===== src/rtl/jk_bank_sequencer.sv =====
// jk_bank_sequencer
//
// Command-driven sequencer for a bank of N JK flip-flops. Commands (HOLD,
// RESET, SET, TOGGLE) enter through a valid/ready port into a small FIFO.
// Each command is popped, its target Q is sampled, the addressed flip-flop's
// J/K pair is driven for the requested number of cycles, and the resulting
// Q is checked against the value the operation should have produced.
//
// Ports:
//   clk        rising-edge clock
//   rst_n      asynchronous active-low reset
//   cmd_valid  command present on cmd_op/cmd_idx/cmd_len
//   cmd_ready  FIFO can accept a command (not full)
//   cmd_op     0=HOLD, 1=RESET, 2=SET, 3=TOGGLE
//   cmd_idx    target flip-flop index
//   cmd_len    number of drive cycles (0 behaves as 1)
//   j_out      J inputs to the bank (only the addressed bit, only in DRIVE)
//   k_out      K inputs to the bank (only the addressed bit, only in DRIVE)
//   q_in       Q outputs from the bank
//   busy       sequencer active or FIFO non-empty
//   done       one-cycle pulse when a command completes
//   err        one-cycle pulse with done on Q check failure or bad index

module jk_bank_sequencer #(
    parameter int unsigned N          = 4,
    parameter int unsigned IDX_W      = 2,
    parameter int unsigned CNT_W      = 4,
    parameter int unsigned FIFO_DEPTH = 4
) (
    input  logic             clk,
    input  logic             rst_n,
    input  logic             cmd_valid,
    output logic             cmd_ready,
    input  logic [1:0]       cmd_op,
    input  logic [IDX_W-1:0] cmd_idx,
    input  logic [CNT_W-1:0] cmd_len,
    output logic [N-1:0]     j_out,
    output logic [N-1:0]     k_out,
    input  logic [N-1:0]     q_in,
    output logic             busy,
    output logic             done,
    output logic             err
);

    localparam int unsigned PTR_W = (FIFO_DEPTH > 1) ? $clog2(FIFO_DEPTH) : 1;
    localparam int unsigned ENT_W = 2 + IDX_W + CNT_W;

    localparam logic [PTR_W-1:0] PtrOne   = PTR_W'(1);
    localparam logic [PTR_W:0]   CountOne = (PTR_W + 1)'(1);
    localparam logic [PTR_W:0]   FifoFull = (PTR_W + 1)'(FIFO_DEPTH);
    localparam logic [CNT_W-1:0] CntOne   = CNT_W'(1);

    localparam logic [1:0] OpHold   = 2'd0;
    localparam logic [1:0] OpReset  = 2'd1;
    localparam logic [1:0] OpSet    = 2'd2;
    localparam logic [1:0] OpToggle = 2'd3;

    typedef enum logic [1:0] {
        StIdle,
        StLoad,
        StDrive,
        StCheck
    } state_t;

    // ------------------------------------------------------------------
    // Command FIFO
    // ------------------------------------------------------------------
    logic [ENT_W-1:0] r_mem [FIFO_DEPTH];
    logic [PTR_W-1:0] r_wr_ptr;
    logic [PTR_W-1:0] r_rd_ptr;
    logic [PTR_W:0]   r_count;

    logic             w_full;
    logic             w_empty;
    logic             w_push;
    logic             w_pop;
    logic [ENT_W-1:0] w_head;

    // ------------------------------------------------------------------
    // Sequencer state
    // ------------------------------------------------------------------
    state_t           r_state;
    state_t           w_state_next;
    logic [1:0]       r_op;
    logic [IDX_W-1:0] r_idx;
    logic [CNT_W-1:0] r_len;
    logic [CNT_W-1:0] r_remaining;
    logic             r_q_start;
    logic             r_bad;

    logic             w_idx_ok;
    logic             w_q_sel;
    logic             w_len_odd;
    logic             w_expect;

    assign w_full    = (r_count == FifoFull);
    assign w_empty   = (r_count == '0);
    assign w_push    = cmd_valid && !w_full;
    assign w_pop     = (r_state == StIdle) && !w_empty;
    assign w_head    = r_mem[r_rd_ptr];
    assign cmd_ready = !w_full;
    assign busy      = (r_state != StIdle) || !w_empty;

    // Storage needs no reset: an entry is only read after it has been written.
    always_ff @(posedge clk) begin
        if (w_push) begin
            r_mem[r_wr_ptr] <= {cmd_op, cmd_idx, cmd_len};
        end
    end

    always_ff @(posedge clk or negedge rst_n) begin
        if (!rst_n) begin
            r_wr_ptr <= '0;
            r_rd_ptr <= '0;
            r_count  <= '0;
        end else begin
            if (w_push) begin
                r_wr_ptr <= r_wr_ptr + PtrOne;
            end
            if (w_pop) begin
                r_rd_ptr <= r_rd_ptr + PtrOne;
            end
            // Simultaneous push and pop leave the occupancy unchanged.
            if (w_push && !w_pop) begin
                r_count <= r_count + CountOne;
            end else if (w_pop && !w_push) begin
                r_count <= r_count - CountOne;
            end
        end
    end

    // ------------------------------------------------------------------
    // Index decode: an index outside the bank selects nothing and reads 0,
    // so an oversized IDX_W never indexes past q_in.
    // ------------------------------------------------------------------
    always_comb begin
        w_idx_ok = 1'b0;
        w_q_sel  = 1'b0;
        for (int unsigned i = 0; i < N; i++) begin
            if (32'(r_idx) == i) begin
                w_idx_ok = 1'b1;
                w_q_sel  = q_in[i];
            end
        end
    end

    // A zero length runs one cycle, so its toggle parity is odd.
    assign w_len_odd = (r_len == '0) ? 1'b1 : r_len[0];

    always_comb begin
        w_expect = r_q_start;
        unique case (r_op)
            OpHold:   w_expect = r_q_start;
            OpReset:  w_expect = 1'b0;
            OpSet:    w_expect = 1'b1;
            OpToggle: w_expect = r_q_start ^ w_len_odd;
            default:  w_expect = r_q_start;
        endcase
    end

    // ------------------------------------------------------------------
    // FSM next state
    // ------------------------------------------------------------------
    always_comb begin
        w_state_next = r_state;
        unique case (r_state)
            StIdle: begin
                if (!w_empty) begin
                    w_state_next = StLoad;
                end
            end
            StLoad: begin
                w_state_next = w_idx_ok ? StDrive : StCheck;
            end
            StDrive: begin
                if (r_remaining == CntOne) begin
                    w_state_next = StCheck;
                end
            end
            StCheck: begin
                w_state_next = StIdle;
            end
            default: begin
                w_state_next = StIdle;
            end
        endcase
    end

    // ------------------------------------------------------------------
    // Outputs, decoded from registered state only
    // ------------------------------------------------------------------
    always_comb begin
        j_out = '0;
        k_out = '0;
        done  = 1'b0;
        err   = 1'b0;
        if (r_state == StDrive) begin
            for (int unsigned i = 0; i < N; i++) begin
                if (32'(r_idx) == i) begin
                    j_out[i] = (r_op == OpSet)   || (r_op == OpToggle);
                    k_out[i] = (r_op == OpReset) || (r_op == OpToggle);
                end
            end
        end
        if (r_state == StCheck) begin
            done = 1'b1;
            err  = r_bad || (w_q_sel != w_expect);
        end
    end

    // ------------------------------------------------------------------
    // State and command registers
    // ------------------------------------------------------------------
    always_ff @(posedge clk or negedge rst_n) begin
        if (!rst_n) begin
            r_state     <= StIdle;
            r_op        <= OpHold;
            r_idx       <= '0;
            r_len       <= '0;
            r_remaining <= '0;
            r_q_start   <= 1'b0;
            r_bad       <= 1'b0;
        end else begin
            r_state <= w_state_next;
            if (w_pop) begin
                {r_op, r_idx, r_len} <= w_head;
            end
            unique case (r_state)
                StLoad: begin
                    r_q_start   <= w_q_sel;
                    r_remaining <= (r_len == '0) ? CntOne : r_len;
                    r_bad       <= !w_idx_ok;
                end
                StDrive: begin
                    r_remaining <= r_remaining - CntOne;
                end
                default: begin
                end
            endcase
        end
    end

endmodule


===== config.mk =====
export PLATFORM = ihp-sg13g2
export DESIGN_NAME = jk_bank_sequencer
export DESIGN_NICKNAME = d
export VERILOG_FILES = /design/src/rtl/jk_bank_sequencer.sv
export SDC_FILE = /design/constraint.sdc
export NUM_CORES = 1
export LEC_CHECK = 0
export BUFFER_PORTS_ARGS = -buffer_cell sg13g2_buf_2
export CAP_MARGIN = 0
export CORE_ASPECT_RATIO = 1.5
export CORE_UTILIZATION = 25
export CTS_CLUSTER_DIAMETER = 150
export CTS_CLUSTER_SIZE = 8
export DETAILED_ROUTE_END_ITERATION = 16
export PLACE_DENSITY_LB_ADDON = 0.05
export SLEW_MARGIN = 20
export SYNTH_ARGS = -nofsm -noshare
export SYNTH_HDL_FRONTEND = slang
export SYNTH_SLANG_ARGS = --single-unit

===== constraint.sdc =====
create_clock -name clk -period 2.4 [get_ports clk]
set_input_delay 0.24 -clock clk [delete_from_list [all_inputs] [get_ports clk]]
set_output_delay 0.24 -clock clk [all_outputs]
set_load 0.005 [all_outputs]

===== ihp-sg13g2_excerpts/config.mk =====
# Some lines of ihp-sg13g2/config.mk
# A value set with ?= is a default, which the design's own settings replace.
export DONT_USE_CELLS += \
sg13g2_lgcp_1 \
sg13g2_sighold \
sg13g2_slgcp_1 \
sg13g2_dfrbp_2
export IO_PLACER_V ?= Metal2
export IO_PLACER_H ?= Metal3
export MIN_ROUTING_LAYER    ?= Metal2
export MAX_ROUTING_LAYER    ?= Metal5

===== ihp-sg13g2_excerpts/tech.lef =====
# Some lines of ihp-sg13g2/lef/sg13g2_tech.lef
LAYER Metal2
  TYPE ROUTING ;
  DIRECTION VERTICAL ;
  PITCH 0.48 ;
  WIDTH 0.20 ;
END Metal2
LAYER Metal3
  TYPE ROUTING ;
  DIRECTION HORIZONTAL ;
  PITCH 0.42 ;
  WIDTH 0.20 ;
END Metal3
LAYER Metal4
  TYPE ROUTING ;
  DIRECTION VERTICAL ;
  PITCH 0.48 ;
  WIDTH 0.20 ;
END Metal4
LAYER Metal5
  TYPE ROUTING ;
  DIRECTION HORIZONTAL ;
  PITCH 0.42 ;
  WIDTH 0.20 ;
END Metal5
# Some lines of ihp-sg13g2/lef/sg13g2_stdcell.lef
SITE CoreSite
  CLASS CORE ;
  SIZE 0.48 BY 3.78 ;
END CoreSite

===== ihp-sg13g2_excerpts/setRC.tcl =====
# Some lines of ihp-sg13g2/setRC.tcl
# kohm/um and pF/um, for estimates until the routed wires are extracted.
set_layer_rc -layer Metal2 -resistance 2.53519E-03 -capacitance 1.69121E-04
set_layer_rc -layer Metal3 -resistance 1.54329E-03 -capacitance 1.82832E-04
set_layer_rc -layer Metal4 -resistance 6.31424E-04 -capacitance 1.66454E-04
set_layer_rc -layer Metal5 -resistance 6.84051E-04 -capacitance 8.57431E-05
set_wire_rc -signal -resistance 2.07259E-03 -capacitance 1.73072E-04
set_wire_rc -clock -resistance 2.48603E-03 -capacitance 1.44812E-04

===== ihp-sg13g2_excerpts/cells.lib =====
/* An excerpt, not the whole library; the values are those that the flow read. It holds, for a
   selection of cell families, the type with the most instances after synthesis. It also covers part
   of the worst setup path after layout. Some of that path's arcs have their delay table, with only
   the index points near the path's slews and loads. Of an arc's conditions, only those that set its
   delay on the path are kept. Other cells, attributes and tables are omitted. */
/* ihp-sg13g2/lib/sg13g2_stdcell_typ_1p20V_25C.lib */
library (sg13g2_stdcell_typ_1p20V_25C) {
  delay_model : table_lookup;
  capacitive_load_unit (1,pf);
  leakage_power_unit : "1pW";
  time_unit : "1ns";
  voltage_unit : "1V";
  nom_temperature : 25;
  nom_voltage : 1.2;
  operating_conditions (sg13g2_stdcell_typ_1p20V_25C) {
    process : 1;
    temperature : 25;
    voltage : 1.2;
  }
  lu_table_template (TIMING_DELAY_7x7ds1) {
    variable_1 : input_net_transition;
    variable_2 : total_output_net_capacitance;
  }
  cell (sg13g2_a21oi_2) {
    area : 14.5152;
    pin (Y) {
      direction : "output";
      function : "!((A1*A2)+B1)";
      max_capacitance : 0.6;
      timing () {
        related_pin : "A2";
        timing_sense : negative_unate;
        timing_type : combinational;
        cell_rise (TIMING_DELAY_7x7ds1) {
          index_1 ("0.0186, 0.0966");
          index_2 ("0.001, 0.0468");
          values ( \
            "0.0509954, 0.185723", \
            "0.0785486, 0.218856" \
          );
        }
      }
    }
    pin (A1) {
      direction : "input";
      capacitance : 0.00581304;
    }
    pin (A2) {
      direction : "input";
      capacitance : 0.00608028;
    }
    pin (B1) {
      direction : "input";
      capacitance : 0.00564011;
    }
  }
  cell (sg13g2_dfrbpq_1) {
    area : 48.9888;
    cell_leakage_power : 510.516;
    pin (Q) {
      direction : "output";
      function : "IQ";
      max_capacitance : 0.3;
      timing () {
        related_pin : "CLK";
        timing_sense : non_unate;
        timing_type : rising_edge;
        cell_rise (TIMING_DELAY_7x7ds1) {
          index_1 ("0.0186, 0.0966");
          index_2 ("0.0234, 0.039");
          values ( \
            "0.221556, 0.264872", \
            "0.259702, 0.303134" \
          );
        }
      }
    }
    pin (CLK) {
      direction : "input";
      capacitance : 0.00276968;
    }
    pin (D) {
      direction : "input";
      capacitance : 0.00141962;
    }
    pin (RESET_B) {
      direction : "input";
      capacitance : 0.00508666;
    }
    ff (IQ,IQN) {
      clear : "RESET_B'";
      clocked_on : "CLK";
      next_state : "D";
    }
  }
  cell (sg13g2_mux2_1) {
    area : 18.144;
    cell_leakage_power : 246.339;
    pin (X) {
      direction : "output";
      function : "(!S*A0)+(S*A1)";
      max_capacitance : 0.3;
      timing () {
        related_pin : "S";
        timing_sense : positive_unate;
        timing_type : combinational;
        when : "(!A0 * A1)";
        cell_fall (TIMING_DELAY_7x7ds1) {
          index_1 ("0.3294, 0.6408");
          index_2 ("0.001, 0.0234");
          values ( \
            "0.194421, 0.265247", \
            "0.242293, 0.319649" \
          );
        }
      }
    }
    pin (A0) {
      direction : "input";
      capacitance : 0.00278055;
    }
    pin (A1) {
      direction : "input";
      capacitance : 0.00288461;
    }
    pin (S) {
      direction : "input";
      capacitance : 0.00505031;
    }
  }
  cell (sg13g2_nand2_1) {
    area : 7.2576;
    cell_leakage_power : 81.2456;
    pin (Y) {
      direction : "output";
      function : "!(A*B)";
      max_capacitance : 0.3;
    }
    pin (A) {
      direction : "input";
      capacitance : 0.00288593;
    }
    pin (B) {
      direction : "input";
      capacitance : 0.00297812;
    }
  }
  cell (sg13g2_nand3_1) {
    area : 9.072;
    pin (Y) {
      direction : "output";
      function : "!(A*B*C)";
      max_capacitance : 0.3;
      timing () {
        related_pin : "C";
        timing_sense : negative_unate;
        timing_type : combinational;
        cell_fall (TIMING_DELAY_7x7ds1) {
          index_1 ("0.0186, 0.0966, 0.174, 0.3294");
          index_2 ("0.0648, 0.108");
          values ( \
            "0.439264, 0.696317", \
            "0.471129, 0.728545", \
            "0.499122, 0.756678", \
            "0.55316, 0.811579" \
          );
        }
      }
    }
    pin (A) {
      direction : "input";
      capacitance : 0.00287977;
    }
    pin (B) {
      direction : "input";
      capacitance : 0.00300949;
    }
    pin (C) {
      direction : "input";
      capacitance : 0.00297917;
    }
  }
  cell (sg13g2_nor2_1) {
    area : 7.2576;
    cell_leakage_power : 82.9235;
    pin (Y) {
      direction : "output";
      function : "!(A+B)";
      max_capacitance : 0.3;
    }
    pin (A) {
      direction : "input";
      capacitance : 0.00304068;
    }
    pin (B) {
      direction : "input";
      capacitance : 0.00291906;
    }
  }
  cell (sg13g2_nor2_2) {
    area : 10.8864;
    pin (Y) {
      direction : "output";
      function : "!(A+B)";
      max_capacitance : 0.3;
      timing () {
        related_pin : "A";
        timing_sense : negative_unate;
        timing_type : combinational;
        cell_fall (TIMING_DELAY_7x7ds1) {
          index_1 ("0.0966, 0.174");
          index_2 ("0.001, 0.0234");
          values ( \
            "0.0488899, 0.091966", \
            "0.0630889, 0.119788" \
          );
        }
      }
    }
    pin (A) {
      direction : "input";
      capacitance : 0.00580332;
    }
    pin (B) {
      direction : "input";
      capacitance : 0.00560432;
    }
  }
}

Cells and area after synthesis, for the excerpt's cell types

Instances and area:

| library cell     | number | area of all instances (um^2) |
|---|---|---|
| dfrbpq_1         | 54     | 2645.4 |
| mux2_1           | 40     | 725.8 |
| nor2_1           | 12     | 87.1 |
| nand2_1          | 11     | 79.8 |
| nand3_1          | 5      | 45.4 |
| nor2_2           | 2      | 21.8 |
| a21oi_2          | 1      | 14.5 |
| other types (27) | 77     | 1143.0 |
| total            | 202    | 4762.8 |

Worst setup path after layout, arc by arc

With extracted wires. A load is pins plus wire; the timer also models wire resistance, so a delay can differ from the table's value at that load.

Kind: register to register
Launch clock arrival: 0.1794 ns

Arc by arc:

| library cell | timing arc | transitions  | wire delay to the input (ns) | input transition (ns) | fanout | load capacitance (pF) | cell delay (ns) |
|---|---|---|---|---|---|---|---|
| dfrbpq_1     | CLK to Q   | rise to rise | 0.0000                       | 0.0329                | 8      | 0.0356                | 0.2622 |
| nor2_2       | A to Y     | rise to fall | 0.0003                       | 0.1494                | 3      | 0.0144                | 0.0899 |
| a21oi_2      | A2 to Y    | fall to rise | 0.0001                       | 0.0574                | 7      | 0.0346                | 0.1652 |
| nand3_1      | C to Y     | rise to fall | 0.0007                       | 0.1642                | 8      | 0.0670                | 0.5073 |
| mux2_1       | S to X     | fall to fall | 0.0024                       | 0.5580                | 1      | 0.0028                | 0.2357 |

Data arrival time: 1.4432 ns
Data required time: 2.4572 ns
Path slack: 1.0140 ns

==> impl_metrics.py <==
metrics = {
    "detailed_routing": {
        "num_vias": 1558,
        "wirelength_um": 7820,
        "post_drt_wl_per_cell_um": 29.1,
        "dr.pass1.iters": 3,
        "antenna_left": 0,
        "via_per_inst": 5.79,
        "drtIter0Drc": 57,
        "drc": 0,
    },
    "floorplanning": {
        "die_w_um": 148,
        "nWellTaps": 0,
        "core-area_um2": 18700,
        "start_util": 0.255,
        "die_y_um": 204,
        "io_pins": 27,
        "rows": 44,
        "dieArea_um2": 30100,
    },
    "final_layout": {
        "layout_commonest_cell": "dfrbpq_1",
        "register_area_um2": 2650,
        "most-common-layout-cells": "dfrbpq_1 (54), mux2_1 (40), tiehi (32)",
        "layout.nets": 284,
        "layout.cells.non_filler": 269,
        "final_cell_area_um2": 5350,
        "area_growth_pct": 12.2,
        "n_antenna_cell": 0,
        "multiInputGateArea_um2": 1920,
        "fillCellCount": 1267,
        "layout-drive-gt1-share": 0.167,
    },
    "min_path": {
        "hold_class": "in -> reg",
    },
    "clock_tree": {
        "cts-buffers-inserted": 9,
        "htree_levels": 3,
        "postCtsSetupBuffers": 0,
        "worst_setup_hold_path_clk_slew_ns": 0.03,
        "cts_resized": 0,
        "cts_sinks": 54,
        "cts_tree": "built",
        "clock_latency_ns": 0.18,
        "hold_buffers": 0,
        "cts_root_buffer": "buf_8",
        "clockBufferDepth": 2,
    },
    "timing": {
        "fin_crit_ns": 1.39,
        "rsz0062_at_grt": "false",
        "finClkSkew_ns": 0.00511,
        "timing.fmax_mhz": 722,
        "setup_tns_ns": 0,
        "timing.final.crit_share": 0.577,
        "setup_viol": 0,
        "finalHoldViolCount": 0,
        "hold-worst-slack_ns": 0.238,
        "worst_pin_slew_ns": 0.561,
        "maxSlewViolCount": 0,
        "slew_headroom": 0.776,
        "drv_fanout": 0,
    },
    "global_routing": {
        "grt_max_degree": 9,
        "gr-usage-all-layers": 0.0387,
        "grt_pass1_wl_um": 12300,
        "antenna_found_initial": 0,
        "globalRoute.totalOverflow": 0,
        "grt_pass1_vias": 1756,
    },
    "worst_setup_path": {
        "worstPathCellList": "nor2_2 > a21oi_2 > nand3_1 > mux2_1",
        "cp.arrival_ns": 1.44,
        "slowest_stage": "nand3_1",
        "required_ns": 2.46,
        "cp_max_fo": 8,
        "end_kind": "flop",
        "rrSetupSlack_ns": 1.01,
        "max_stage_delay_ns": 0.51,
        "crit_path_start_kind": "flop",
        "critical_path_class": "reg -> reg",
    },
    "logic_synthesis": {
        "netlist_instances": 202,
        "yosys_warnings": 1,
        "ys_types": 34,
        "netlist_area_um2": 4760,
        "ys_seq_area_frac": 0.555,
        "synth_seq_cells": 54,
        "ys.flop_type": "dfrbpq_1",
        "avgSynthCellArea_um2": 23.6,
    },
    "place": {
        "dp_hpwl_um": 5920,
        "portBuffers": 26,
        "dpl_cell_area_um2": 5120,
        "dp.cells": 258,
        "gp_congestion": 0.453,
    },
    "pwr": {
        "clkPwrFrac": 0.138,
        "vdd_drop_max_mv": 4.42,
        "switching_share": 0.231,
        "power_frac_comb": 0.289,
        "p_int_w": 0.00281,
        "power_leakage_nw": 853,
        "power.switching_w": 0.000845,
        "p_per_area_nw_per_um2": 684,
        "power_frac_seq": 0.573,
    },
    "run": {
        "cap_violations": 0,
    },
    "outcome": {
        "status": "finished clean",
    },
}
## sequential cells by signal (all words and copies together), names as in the netlist, 3 cells and up
register,flops
r_count,3
r_remaining,4
r_len,4
r_mem,32
## cell families (layout without fill, tap and decap cells)
kind of cell / count (synthesis) / count (layout) / synth area share
AOI/OAI and AO/OA: 14 / 14 / 0.0293
DFF: 54 / 54 / 0.555
buffers and inverters: 15 / 51 / 0.0404
muxes: 53 / 53 / 0.241
and+or+nand+nor: 57 / 57 / 0.108
xor gates and xnor gates: 8 / 8 / 0.0244
other: 1 / 32 / 0.00152
## metal layers
| layer | GRT usage | wire length [um] |
|---|---|---|
| Metal5 | 0 | 0 |
| Metal4 | 0 | 0 |
| Metal3 | 0.0603 | 3380 |
| Metal2 | 0.0985 | 4440 |
## synth_stat cells, drive strengths merged, types with 3 or more instances
library cell  instances  area, um2
a21oi                 3       32.7
buf                   9        160
dfrbpq               54       2650
inv                   6       32.7
mux2                 44        806
mux4                  9        343
nand2                11       79.8
nand2b                6       54.4
nand3                 5       45.4
nor2                 14        109
nor2b                 5       49.0
nor3                  5       45.4
o21ai                 9       81.6
xnor2                 6       87.1
## worst max-delay path: cells and delay by family, from the launching register on
family	cells	cell delay (ns)
flops	1	0.26
mux	1	0.24
simple gates	2	0.60
compound gates	1	0.17
## power groups by stage
stage	Clock [W]	Sequential, W	Combinational, W
final	0.000505	0.00210	0.00106
after global routing	0.000564	0.00215	0.00118
after CTS	0.000524	0.00211	0.00109
after detailed placement	0	0.00212	0.00108
after global placement	0	0.00212	0.00108
after floorplan	0	0.00201	0.000981
## area by class of cell
cell class                      count  share of cell area
Timing Repair Buffer               34              0.0550
Tie cell                           32              0.0434
Clock buffer                        9              0.0397
Clock inverter                      2             0.00204
Sequential cell                    54               0.495
Multi-Input combinational cell    132               0.359
Inverter                            6             0.00611
## path summary, 6_finish.rpt
kind	end	cells past startpoint	start
setup / recovery	r_mem[3][4]	4	r_count[0]
hold / removal	r_count[1]	3	cmd_valid
setup reg to reg	r_mem[3][4]	4	r_count[0]
hold reg to reg	r_mem[2][1]	1	r_mem[2][1]
max in group asynchronous	r_remaining[0]	2	rst_n
min in group asynchronous	r_count[1]	1	rst_n
## per-stage QoR
stage / power, W / setup WS, ns / util
2_1_floorplan: 0.00299 / 1.43 / -
3_3_place_gp: 0.00321 / 0.960 / 0.274
3_5_place_dp: 0.00320 / 0.963 / 0.274
4_1_cts: 0.00372 / 0.952 / 0.286
5_1_grt: 0.00389 / 0.833 / 0.286
6_report: 0.00366 / 1.01 / 0.286
Power figures use the tool's default switching activity.
